--- src/rtl/pc_branch_unit.sv ---
// Program counter with increment, absolute jump and conditional relative branch.
// Relative branches that cross a page take one extra cycle to correct the high part.
//
// state | meaning
// RUN   | accepting inc / jump / conditional branch commands
// FIX   | applying the +1/-1 correction to the PC high part; commands ignored
module pc_branch_unit #(
  parameter int                ADDR_W     = 16,
  parameter int                DATA_W     = 8,
  parameter int                FLAG_W     = 8,
  parameter logic [ADDR_W-1:0] RESET_ADDR = '0
) (
  input  logic                       clk,
  input  logic                       rst,
  input  logic                       inc,
  input  logic                       load_lo,
  input  logic                       branch_uncon,
  input  logic                       branch_con,
  input  logic [$clog2(FLAG_W)-1:0]  branch_sel,
  input  logic                       branch_sense,
  input  logic [FLAG_W-1:0]          status,
  input  logic [DATA_W-1:0]          data_in,
  output logic [ADDR_W-1:0]          address,
  output logic                       busy,
  output logic                       taken,
  output logic                       normal,
  output logic                       page_cross
);

  localparam int HI_W = ADDR_W - DATA_W;

  typedef enum logic {RUN, FIX} state_t;

  state_t            state, state_nx;
  logic [ADDR_W-1:0] pc, pc_nx;
  logic [DATA_W-1:0] lo_hold, lo_hold_nx;
  logic              fix_down, fix_down_nx;
  logic              taken_nx, normal_nx, page_cross_nx;

  logic              cond;
  logic [DATA_W:0]   lo_sum;
  logic              off_neg;
  logic              carry;
  logic              need_fix;
  logic [HI_W-1:0]   pc_hi;
  logic [HI_W-1:0]   pc_hi_fixed;

  assign cond        = (status[branch_sel] == branch_sense);
  assign lo_sum      = {1'b0, pc[DATA_W-1:0]} + {1'b0, data_in};
  assign off_neg     = data_in[DATA_W-1];
  assign carry       = lo_sum[DATA_W];
  // carry with a positive offset or no carry with a negative one means the page changed
  assign need_fix    = carry ^ off_neg;
  assign pc_hi       = pc[ADDR_W-1:DATA_W];
  assign pc_hi_fixed = fix_down ? (pc_hi - HI_W'(1)) : (pc_hi + HI_W'(1));

  always_comb begin
    state_nx      = state;
    pc_nx         = pc;
    lo_hold_nx    = load_lo ? data_in : lo_hold;
    fix_down_nx   = fix_down;
    taken_nx      = 1'b0;
    normal_nx     = 1'b0;
    page_cross_nx = 1'b0;

    unique case (state)
      RUN: begin
        if (branch_uncon) begin
          // jump uses the lo_hold value from before any coincident load_lo
          pc_nx = {data_in[HI_W-1:0], lo_hold};
        end else if (branch_con) begin
          if (cond) begin
            taken_nx = 1'b1;
            pc_nx    = {pc_hi, lo_sum[DATA_W-1:0]};
            if (need_fix) begin
              page_cross_nx = 1'b1;
              fix_down_nx   = off_neg;
              state_nx      = FIX;
            end
          end else begin
            normal_nx = 1'b1;
          end
        end else if (inc) begin
          pc_nx = pc + ADDR_W'(1);
        end
      end
      FIX: begin
        pc_nx       = {pc_hi_fixed, pc[DATA_W-1:0]};
        fix_down_nx = 1'b0;
        state_nx    = RUN;
      end
      default: state_nx = RUN;
    endcase
  end

  always_ff @(posedge clk) begin
    if (!rst) begin
      state      <= RUN;
      pc         <= RESET_ADDR;
      lo_hold    <= '0;
      fix_down   <= 1'b0;
      busy       <= 1'b0;
      taken      <= 1'b0;
      normal     <= 1'b0;
      page_cross <= 1'b0;
    end else begin
      state      <= state_nx;
      pc         <= pc_nx;
      lo_hold    <= lo_hold_nx;
      fix_down   <= fix_down_nx;
      busy       <= (state_nx == FIX);
      taken      <= taken_nx;
      normal     <= normal_nx;
      page_cross <= page_cross_nx;
    end
  end

  assign address = pc;

endmodule

--- config.mk ---
export PLATFORM = asap7
export DESIGN_NAME = pc_branch_unit
export DESIGN_NICKNAME = d
export VERILOG_FILES = /design/src/rtl/pc_branch_unit.sv
export SDC_FILE = /design/constraint.sdc
export NUM_CORES = 1
export LEC_CHECK = 0
export BUFFER_PORTS_ARGS = -buffer_cell BUFx2_ASAP7_75t_R
export CORE_ASPECT_RATIO = 0.75
export CORE_MARGIN = 2.5
export CORE_UTILIZATION = 45
export CORNER = BC
export CTS_BUF_LIST = BUFx4_ASAP7_75t_R
export DETAILED_ROUTE_END_ITERATION = 8
export PLACE_DENSITY = 0.67
export SLEW_MARGIN = 20
export SYNTH_ARGS = -nofsm -noshare
export SYNTH_HDL_FRONTEND = slang
export SYNTH_SLANG_ARGS = --single-unit
--- constraint.sdc ---
# times in ps, capacitances in fF
create_clock -name clk -period 360 [get_ports clk]
set_input_delay 72 -clock clk [delete_from_list [all_inputs] [get_ports clk]]
set_output_delay 72 -clock clk [all_outputs]
set_load 1 [all_outputs]
==> results of run 1 <==
kinds of logic (layout without fill, tap and decap cells):
family                     Yosys count  after routing  synth area share
buffers and inverters               70             98            0.1070
xor gates and xnor gates            25             25            0.1127
AOI/OAI and AO/OA                   89             89            0.2930
and+or+nand+nor                     84             84            0.2221
adders and majority gates            8              8           0.03566
DFF                                 28             28            0.2295
cell type report:
| type | instances | area, µm² |
|---|---|---|
| fillers | 427 | 35.17 |
| multi-input cells | 206 | 23.61 |
| flip-flops and latches | 28 | 8.165 |
| repair buffers | 47 | 3.455 |
| inverters | 47 | 2.056 |
| well taps | 54 | 1.575 |
| clock buffers | 3 | 0.3062 |
| clock inverters | 1 | 0.07290 |
synthesized netlist by cell type, types with 2 or more instances:
master / number
AOI221x1: 4
FAx1: 3
AND4x1: 2
NOR2x1: 8
AO32x1: 4
AO22x1: 3
BUFx2: 22
AOI211x1: 2
OA211x2: 22
INVx1: 47
OR5x1: 4
NAND2x1: 22
XNOR2x2: 20
OAI21x1: 9
XOR2x2: 5
AOI21x1: 3
NOR3x1: 2
OR3x1: 8
OR2x2: 3
MAJx2: 5
AND2x2: 13
OR4x1: 8
AO21x1: 16
AO221x1: 6
OA21x2: 18
DFFHQNx1: 28
AND3x1: 11
worst register-to-register path: stages, from the launching register on:
cell	delay [ps]
DFFHQNx1	60
INVx1	17
AND2x2	21
FAx1	15
INVx1	16
FAx1	26
INVx1	12
MAJx2	23
MAJx2	21
XNOR2x2	19
AO222x2	29
OA211x2	22
worst min-delay path by stage:
stage / endpoint / startpoint / slack [ps] / cells after the start
final: lo_hold[6]$_SDFFE_PN0P_ / load_lo / 50 / 2
after global routing: lo_hold[6]$_SDFFE_PN0P_ / load_lo / 50 / 2
after CTS: lo_hold[6]$_SDFFE_PN0P_ / load_lo / 50 / 2
after detailed placement: address[3]$_SDFFE_PN0P_ / address[3]$_SDFFE_PN0P_ / 51 / 2
after global placement: address[3]$_SDFFE_PN0P_ / address[3]$_SDFFE_PN0P_ / 51 / 2
after floorplan: address[3]$_SDFFE_PN0P_ / address[3]$_SDFFE_PN0P_ / 49 / 2
registers in the layout, indices dropped and copies added, names as in the netlist:
| register | count |
|---|---|
| address | 16 |
| lo_hold | 8 |
| fix_down | 1 |
| taken | 1 |
| normal | 1 |
| page_cross | 1 |
per-stage QoR:
stage | setup slack [ps] | power [W]
finish | 80.44 | 0.0003463
global route | 71.34 | 0.0003589
CTS | 81.58 | 0.0003479
detailed placement | 61.24 | 0.0002892
global placement | 64.41 | 0.0002888
floorplan | 89.97 | 0.0002673
power breakdown:
group / internal (W) / leakage [nW] / switching, W / total (W)
Sequential: 0.000129 / 4.53 / 0.0000158 / 0.000145
Combinational: 0.0000780 / 19.7 / 0.0000622 / 0.000140
Clock: 0.0000219 / 0.277 / 0.0000396 / 0.0000614
metal layers:
layer  GRT usage  vias up
M1             -     1099
M2        0.1272     1474
M3       0.08724      206
M4       0.03261       22
M5      0.007211        0
M6             0        0
M7             0        -
==> impl_metrics.ini, run 1 <==
[yosys]
netlist_top_cells_area = DFFHQNx1, XNOR2x2, OA211x2
synth_top_cell_by_area = DFFHQNx1
async_flop_share = 0
synth.distinct_cells = 33
syn_area_per_cell_um2 = 0.1170
synth_ff_type = DFFHQNx1
synth-seq-area-share = 0.2295
synth_seq_cells = 28
synth_nets = 333
yosysTopAreaCellShare = 0.2295
synthCells = 304
yosys_warnings = 1
syn_area_um2 = 35.58

[clocking]
cts_made_buffers = 3
cts-root-buf = BUFx4
cts_resized = 0
numClockSinks = 28
cts_max_level = 1
ctsLongestPathBuffers = 2
postCtsSetupBuffers = 0
hold_buffers = 0
cts_tree = built
path_clk_slew_ps = 24
clk_latency_ps = 43

[place]
gp_congestion = 0.5832
dp_hpwl_um = 651.3
dpl.cell_count = 382
io_buffers = 45
placed_area_um2 = 38.86

[floorplan]
fp.dieW_um = 15.27
design.core.area_um2 = 74.40
die_h_um = 12.70
start_util = 0.4781
dieArea_um2 = 193.9
ios = 46
row_count = 27

[route]
drt_iter0_markers = 82
drt-total-wl_um = 841
dr.pass1.iters = 4
wl_m4_um = 132
ant_nets = 0
wl_m3_um = 348
drc_errors = 0
dr.max_layer_used = M5
wl_m2_um = 342
via_per_inst = 7.256
vias = 2801
wl_per_cell_um = 2.179

[timing]
finalSetupTns_ps = 0
skew_ps = 3.342
tightestPinTransition_ps = 94.26
rsz0062_at_grt = false
hold_viol = 0
slew_viol_final = 0
fin_crit_ps = 279.6
fmax_mhz = 3577
slew_headroom = 0.7054
holdWs_ps = 50.11
finalSetupViolCount = 0
timing.final.crit_share = 0.7766

[critical_path]
cp-end-kind = flop
start_kind = flop
reg2reg_depth = 11
path_delay_family = adder cells
cp.depth = 11
worst-path-buf-inv = 3
cp.arrival_ps = 323
critPathMaxFanout = 8
crit_path_start = address[0]$_SDFFE_PN0P_
cp_slowest_cell = DFFHQNx1
max_stage_delay_ps = 60
path_class = reg -> reg
cpMostUsedCell = INVx1
crit_end = address[5]$_SDFFE_PN0P_
r2r-start = address[0]$_SDFFE_PN0P_
critPathRequiredTime_ps = 403
rrSetupSlack_ps = 80
crit_chain = INVx1 -> AND2x2 -> FAx1 -> INVx1 -> FAx1 -> INVx1 -> MAJx2 -> MAJx2 -> XNOR2x2 -> AO222x2 -> OA211x2
rr_endpoint = address[5]$_SDFFE_PN0P_

[run_status]
status = completed

[layout]
final_cells = 386
area_growth_pct = 10.29
final_common_cell = INVx1
n_antenna_cell = 0
final_util = 0.5273
drive_gt1_frac = 0.4217
nets = 362
fin_area_um2 = 39.23
final_cell_mix = INVx1, BUFx2, DFFHQNx1

[global_route]
first_global_vias = 2465
grt_pass1_wl_um = 1314
gr-total-overflow = 0
grt_max_degree = 27
grt_use_total = 0.05194

[min_path]
hp-class = in -> reg

[pwr]
leakagePower_nw = 24.55
peakVddDrop_mv = 3.213
p_per_area_mw_per_mm2 = 8826

[run]
max_cap_violations = 0
Note: power is estimated with default switching activity, not from simulation.
==> inputs of run 2 (changes only) <==
- ABC_AREA: unset -> 1
- PLACE_DENSITY: 0.67 -> 0.69
- clock period: 360 -> 240 ps (I/O delays scaled with it)
==> run 2 against run 1 <==
  * Combinational power is 89% higher
  * Utilization down 0.21 points
  * Die area up 11%
  * Non-clock buffer count rose by 12
  * Final cell count is 27% higher
  * Power grew 63%
  * Critical path type unchanged
  * Largest cell class unchanged
==> impl_metrics.ini, run 2 <==
[timing]
timing.final.crit_share = 0.9307
fin_crit_ps = 223.4
slew_headroom = 0.6996
fin_ws_ps = 16.64
tightestPinTransition_ps = 96.11
rsz0062_at_grt = false
finalSetupViolCount = 0
skew_ps = 3.073
finalSetupTns_ps = 0
slew_viol_final = 0
hold_viol = 0
fmax_mhz = 4477

[min_path]
hp-class = in -> reg

[clocking]
numClockSinks = 28
clk_latency_ps = 43
path_clk_slew_ps = 24
cts_tree = built
cts_max_level = 1
cts_resized = 0
hold_buffers = 0
postCtsSetupBuffers = 0
cts-root-buf = BUFx4
cts_made_buffers = 3
ctsLongestPathBuffers = 2

[place]
gp_congestion = 0.5548
dp_slack_ps = 3.703
io_buffers = 45
dp_hpwl_um = 804

[floorplan]
fp.dieW_um = 16.16
design.core.area_um2 = 89.67
ios = 46
start_util = 0.4685
row_count = 30
dieArea_um2 = 216.0
die_h_um = 13.37

[yosys]
async_flop_share = 0
synth_seq_cells = 28
yosys-top-cells-count = INVx1, NAND2x1, AOI21x1
synth.most_common_cell = INVx1
yosysTopAreaCellShare = 0.1944
synth_nets = 411
yosys_warnings = 1
netlist_top_cells_area = DFFHQNx1, AOI21x1, OAI21x1
syn_area_um2 = 42.01
synth-seq-area-share = 0.1944
synth.distinct_cells = 37
syn_area_per_cell_um2 = 0.1100
synth_ff_type = DFFHQNx1
synth_top_cell_by_area = DFFHQNx1
synthCells = 382

[pwr]
netSwitchingFraction = 0.3957
p_per_area_mw_per_mm2 = 11960
peakVddDrop_mv = 4.495
leakagePower_nw = 29.32
p_clk_frac = 0.161
seqPwrFrac = 0.368
p_sw_w = 0.0002229
power.internal_w = 0.0003404
pwr-share-comb = 0.471

[layout]
largest_reg_flops = 16
multi_input_area_um2 = 28.80
final_common_cell = INVx1
seq_area_um2 = 8.165
nets = 459
final_util = 0.5252
area_growth_pct = 12.11
n_antenna_cell = 0
final_cell_mix = INVx1, BUFx2, NAND2x1
drive_gt1_frac = 0.3380
fillers = 504

[critical_path]
cp.arrival_ps = 256
critPathMaxFanout = 6
crit_chain = NOR2x1 -> FAx1 -> INVx1 -> FAx1 -> INVx1 -> AOI21x1 -> OA21x2 -> OAI21x1 -> OAI21x1 -> NAND2x1 -> AOI21x1
max_stage_delay_ps = 56
start_kind = flop
cp-end-kind = flop
cp_slowest_cell = DFFHQNx1
path_class = reg -> reg
critPathRequiredTime_ps = 273

[route]
wl_per_cell_um = 1.965
vias = 3315
via_per_inst = 6.779
drt-total-wl_um = 961
ant_nets = 0
dr.pass1.iters = 2
drc_errors = 0
drt_iter0_markers = 70

[global_route]
gr-total-overflow = 0
grt_use_total = 0.05327
grt_pass1_wl_um = 1512
first_global_vias = 2961
grt_max_degree = 17

[run_status]
status = completed

[run]
max_cap_violations = 0
## run 2: cell types whose count changed after synthesis, sizes merged, moves of 8 or more
cell / before / now
AOI21: 3 / 37
NOR2: 9 / 36
INV: 47 / 73
OAI21: 9 / 35
NAND2: 22 / 47
OA211: 22 / 9
XNOR2: 20 / 7
AO21: 16 / 27
OR3: 9 / 0
OR4: 8 / 0
## run 2: logic make-up (layout without fill, tap and decap cells)
logic type               Yosys count  count (layout)  synth area share
AO/OA/AOI/OAI                    132             132            0.3450
AND/OR/NAND/NOR                  113             113            0.2617
buffers and inverters             89             136            0.1201
flip-flops                        28              28            0.1944
XOR/XNOR                          16              16           0.06109
adder cells (fa/ha/maj)            4               4           0.01770
## run 2: through the flow
step	hold slack (ps)	cells	power, W	area, µm²
finish	27.16	489	0.0005634	47.09
global route	27.63	489	0.0005810	47.09
CTS	27.13	489	0.0005650	47.09
detailed placement	50.64	485	0.0004797	46.73
global placement	50.23	485	0.0004778	46.73
floorplan	48.52	382	0.0004329	42.01
## run 2: power by group through the flow
| stage | Clock, W | Sequential, W | Combinational, W |
|---|---|---|---|
| after floorplan | 0 | 0.000214 | 0.000219 |
| after global placement | 0 | 0.000214 | 0.000263 |
| after detailed placement | 0 | 0.000214 | 0.000265 |
| after CTS | 0.0000913 | 0.000208 | 0.000266 |
| after global routing | 0.0000951 | 0.000209 | 0.000277 |
| final | 0.0000908 | 0.000208 | 0.000265 |
## run 2: layout make-up
| class | instances | area share |
|---|---|---|
| multi-input cells | 265 | 0.6115 |
| flip-flops and latches | 28 | 0.1734 |
| repair buffers | 59 | 0.09690 |
| inverters | 73 | 0.07337 |
| well taps | 60 | 0.03715 |
| clock buffers | 3 | 0.006502 |
| clock inverters | 1 | 0.001238 |
## run 2: critical path, delay by kind of cell (launching register included)
family | cells | cell delay (ps)
compound gates | 5 | 52
fa+ha+maj | 2 | 44
buf+inv | 2 | 32
flops | 1 | 56
simple gates | 2 | 27
## run 2: path summary, 6_finish.rpt
kind / startpoint / end / slack, ps / cells past startpoint
hold / removal: branch_sense / taken$_SDFF_PP0_ / 27 / 3
setup reg to reg: address[0]$_SDFFE_PN0P_ / address[3]$_SDFFE_PN0P_ / 17 / 11
hold reg to reg: address[14]$_SDFFE_PN0P_ / address[14]$_SDFFE_PN0P_ / 51 / 2
setup / recovery: address[0]$_SDFFE_PN0P_ / address[3]$_SDFFE_PN0P_ / 17 / 11
## run 2: per-layer routing
metal  up-vias  track usage  part of all wire  wire [µm]
M1        1310            -                 -          -
M2        1807       0.1252              0.40        389
M3         165      0.09920              0.45        429
M4          31      0.02075              0.10        100
M5           2      0.01312             0.044         42
M6           0            0                 0          0
M7           -            0                 0          0
==> inputs of run 3 (changes only) <==
- CELL_PAD_IN_SITES_DETAIL_PLACEMENT: unset -> 0
- CELL_PAD_IN_SITES_GLOBAL_PLACEMENT: unset -> 2
- CORE_UTILIZATION: 45 -> 33
- PLACE_DENSITY: 0.69 -> unset
- PLACE_DENSITY_LB_ADDON: unset -> 0.1
==> run 3 against run 2 <==
  * Final cell count rose by 2.2%
  * Wire length rose by 14%
  * First-iteration DRC count fell by 50%
  * Clock-buffer cell count did not move
  * Non-clock buffer count rose by 1
  * Register-to-register slack barely moved
  * Design area rose by 0.80%
  * Utilization fell by 14 points
  * Critical path depth did not move
  * Critical path type unchanged
  * Largest cell class unchanged
==> impl_metrics.ini, run 3 (synthesis results as in run 2) <==
[run_status]
status = completed

[critical_path]
reg2reg_depth = 11
rr_endpoint = fix_down$_SDFFE_PN0P_
path_delay_family = compound AO/OA/AOI/OAI gates
crit_chain = INVx1 -> FAx1 -> BUFx3 -> AO21x1 -> INVx1 -> OAI21x1 -> NOR2x1 -> OA21x2 -> NOR2x1 -> OAI21x1 -> NAND2x1
cp-end-kind = flop
rrSetupSlack_ps = 15
cp.arrival_ps = 260
cp_slowest_cell = DFFHQNx1
critPathRequiredTime_ps = 276
r2r-start = address[1]$_SDFFE_PN0P_
worst-path-buf-inv = 3
critPathMaxFanout = 4
path_class = reg -> reg
start_kind = flop
max_stage_delay_ps = 46

[route]
drt_iter0_markers = 35
dr.pass1.iters = 2
drt-total-wl_um = 1091
drc_errors = 0
wl_m3_um = 451
via_per_inst = 6.478
vias = 3239
ant_nets = 0
wl_m4_um = 107
wl_m2_um = 497
wl_per_cell_um = 2.182

[timing]
holdWs_ps = 20.80
fin_crit_ps = 224.6
finalSetupViolCount = 0
fin_ws_ps = 15.37
hold_viol = 0
skew_ps = 2.654
slew_headroom = 0.7005
rsz0062_at_grt = false
slew_viol_final = 0
fmax_mhz = 4452
tightestPinTransition_ps = 95.84
timing.final.crit_share = 0.9360

[layout]
final_cells = 500
n_antenna_cell = 0
area_growth_pct = 13.02
largest_reg_flops = 16
final_util = 0.3876
fin_area_um2 = 47.47
drive_gt1_frac = 0.3395
nets = 460
final_cell_mix = INVx1, BUFx2, NAND2x1
final_common_cell = INVx1

[floorplan]
ios = 46
dieArea_um2 = 266.3
design.core.area_um2 = 122.5
fp.dieW_um = 18.03
row_count = 35
start_util = 0.3430
die_h_um = 14.77

[clocking]
path_clk_slew_ps = 24
numClockSinks = 28
cts_resized = 0
clk_latency_ps = 43
cts_tree = built
ctsLongestPathBuffers = 2
hold_buffers = 0
cts-root-buf = BUFx4
cts_made_buffers = 3
cts_max_level = 1
postCtsSetupBuffers = 0

[place]
gp_congestion = 0.5357
dp_slack_ps = -0.3999
io_buffers = 45
dp_hpwl_um = 885
dpl.cell_count = 496
placed_area_um2 = 47.11

[run]
max_cap_violations = 0

[min_path]
min-delay-start = rst
hold_depth = 3
holdPathEnd = address[6]$_SDFFE_PN0P_
hp-class = in -> reg

[global_route]
gr-total-overflow = 0
grt_use_total = 0.05002
grt_max_degree = 17
first_global_vias = 3116
grt_pass1_wl_um = 1670

[pwr]
peakVddDrop_mv = 3.940
leakagePower_nw = 29.41
p_per_area_mw_per_mm2 = 11970
run 3: worst register-to-register path, stage by stage (launching register included):
cell,delay (ps)
DFFHQNx1,46
INVx1,21
FAx1,28
BUFx3,19
AO21x1,14
INVx1,7
OAI21x1,16
NOR2x1,16
OA21x2,21
NOR2x1,12
OAI21x1,10
NAND2x1,8
run 3: per-stage QoR:
stage	setup TNS, ps	power, W
floorplan	0	0.0004329
global placement	0	0.0004847
detailed placement	-0.3999	0.0004845
CTS	0	0.0005735
global route	0	0.0005906
finish	0	0.0005684
run 3: final cells by class:
| class | instances | area [µm²] |
|---|---|---|
| fillers | 671 | 75.00 |
| inverters | 73 | 3.455 |
| clock inverters | 1 | 0.05832 |
| well taps | 70 | 2.041 |
| flip-flops and latches | 28 | 8.165 |
| repair buffers | 60 | 4.651 |
| multi-input cells | 265 | 28.80 |
| clock buffers | 3 | 0.3062 |
run 3: routing by layer:
metal,GRT usage,share of wire
M2,0.1205,0.46
M3,0.08764,0.41
M4,0.02584,0.098
M5,0.01002,0.032
M6,0,0
M7,0,0
run 3: how the worst max path moves through the flow:
| stage | start | endpoint | cells after the start |
|---|---|---|---|
| floorplan | data_in[0] | address[3]$_SDFFE_PN0P_ | 12 |
| global placement | data_in[0] | fix_down$_SDFFE_PN0P_ | 13 |
| detailed placement | data_in[0] | fix_down$_SDFFE_PN0P_ | 13 |
| CTS | address[1]$_SDFFE_PN0P_ | fix_down$_SDFFE_PN0P_ | 11 |
| global route | address[1]$_SDFFE_PN0P_ | fix_down$_SDFFE_PN0P_ | 11 |
| finish | address[1]$_SDFFE_PN0P_ | fix_down$_SDFFE_PN0P_ | 11 |
run 3: where the power goes:
group	switching, W	internal [W]	total (W)	leakage, nW
logic	0.000152	0.000117	0.000269	24.6
registers	0.0000136	0.000193	0.000207	4.52
clock network	0.0000607	0.0000319	0.0000927	0.261
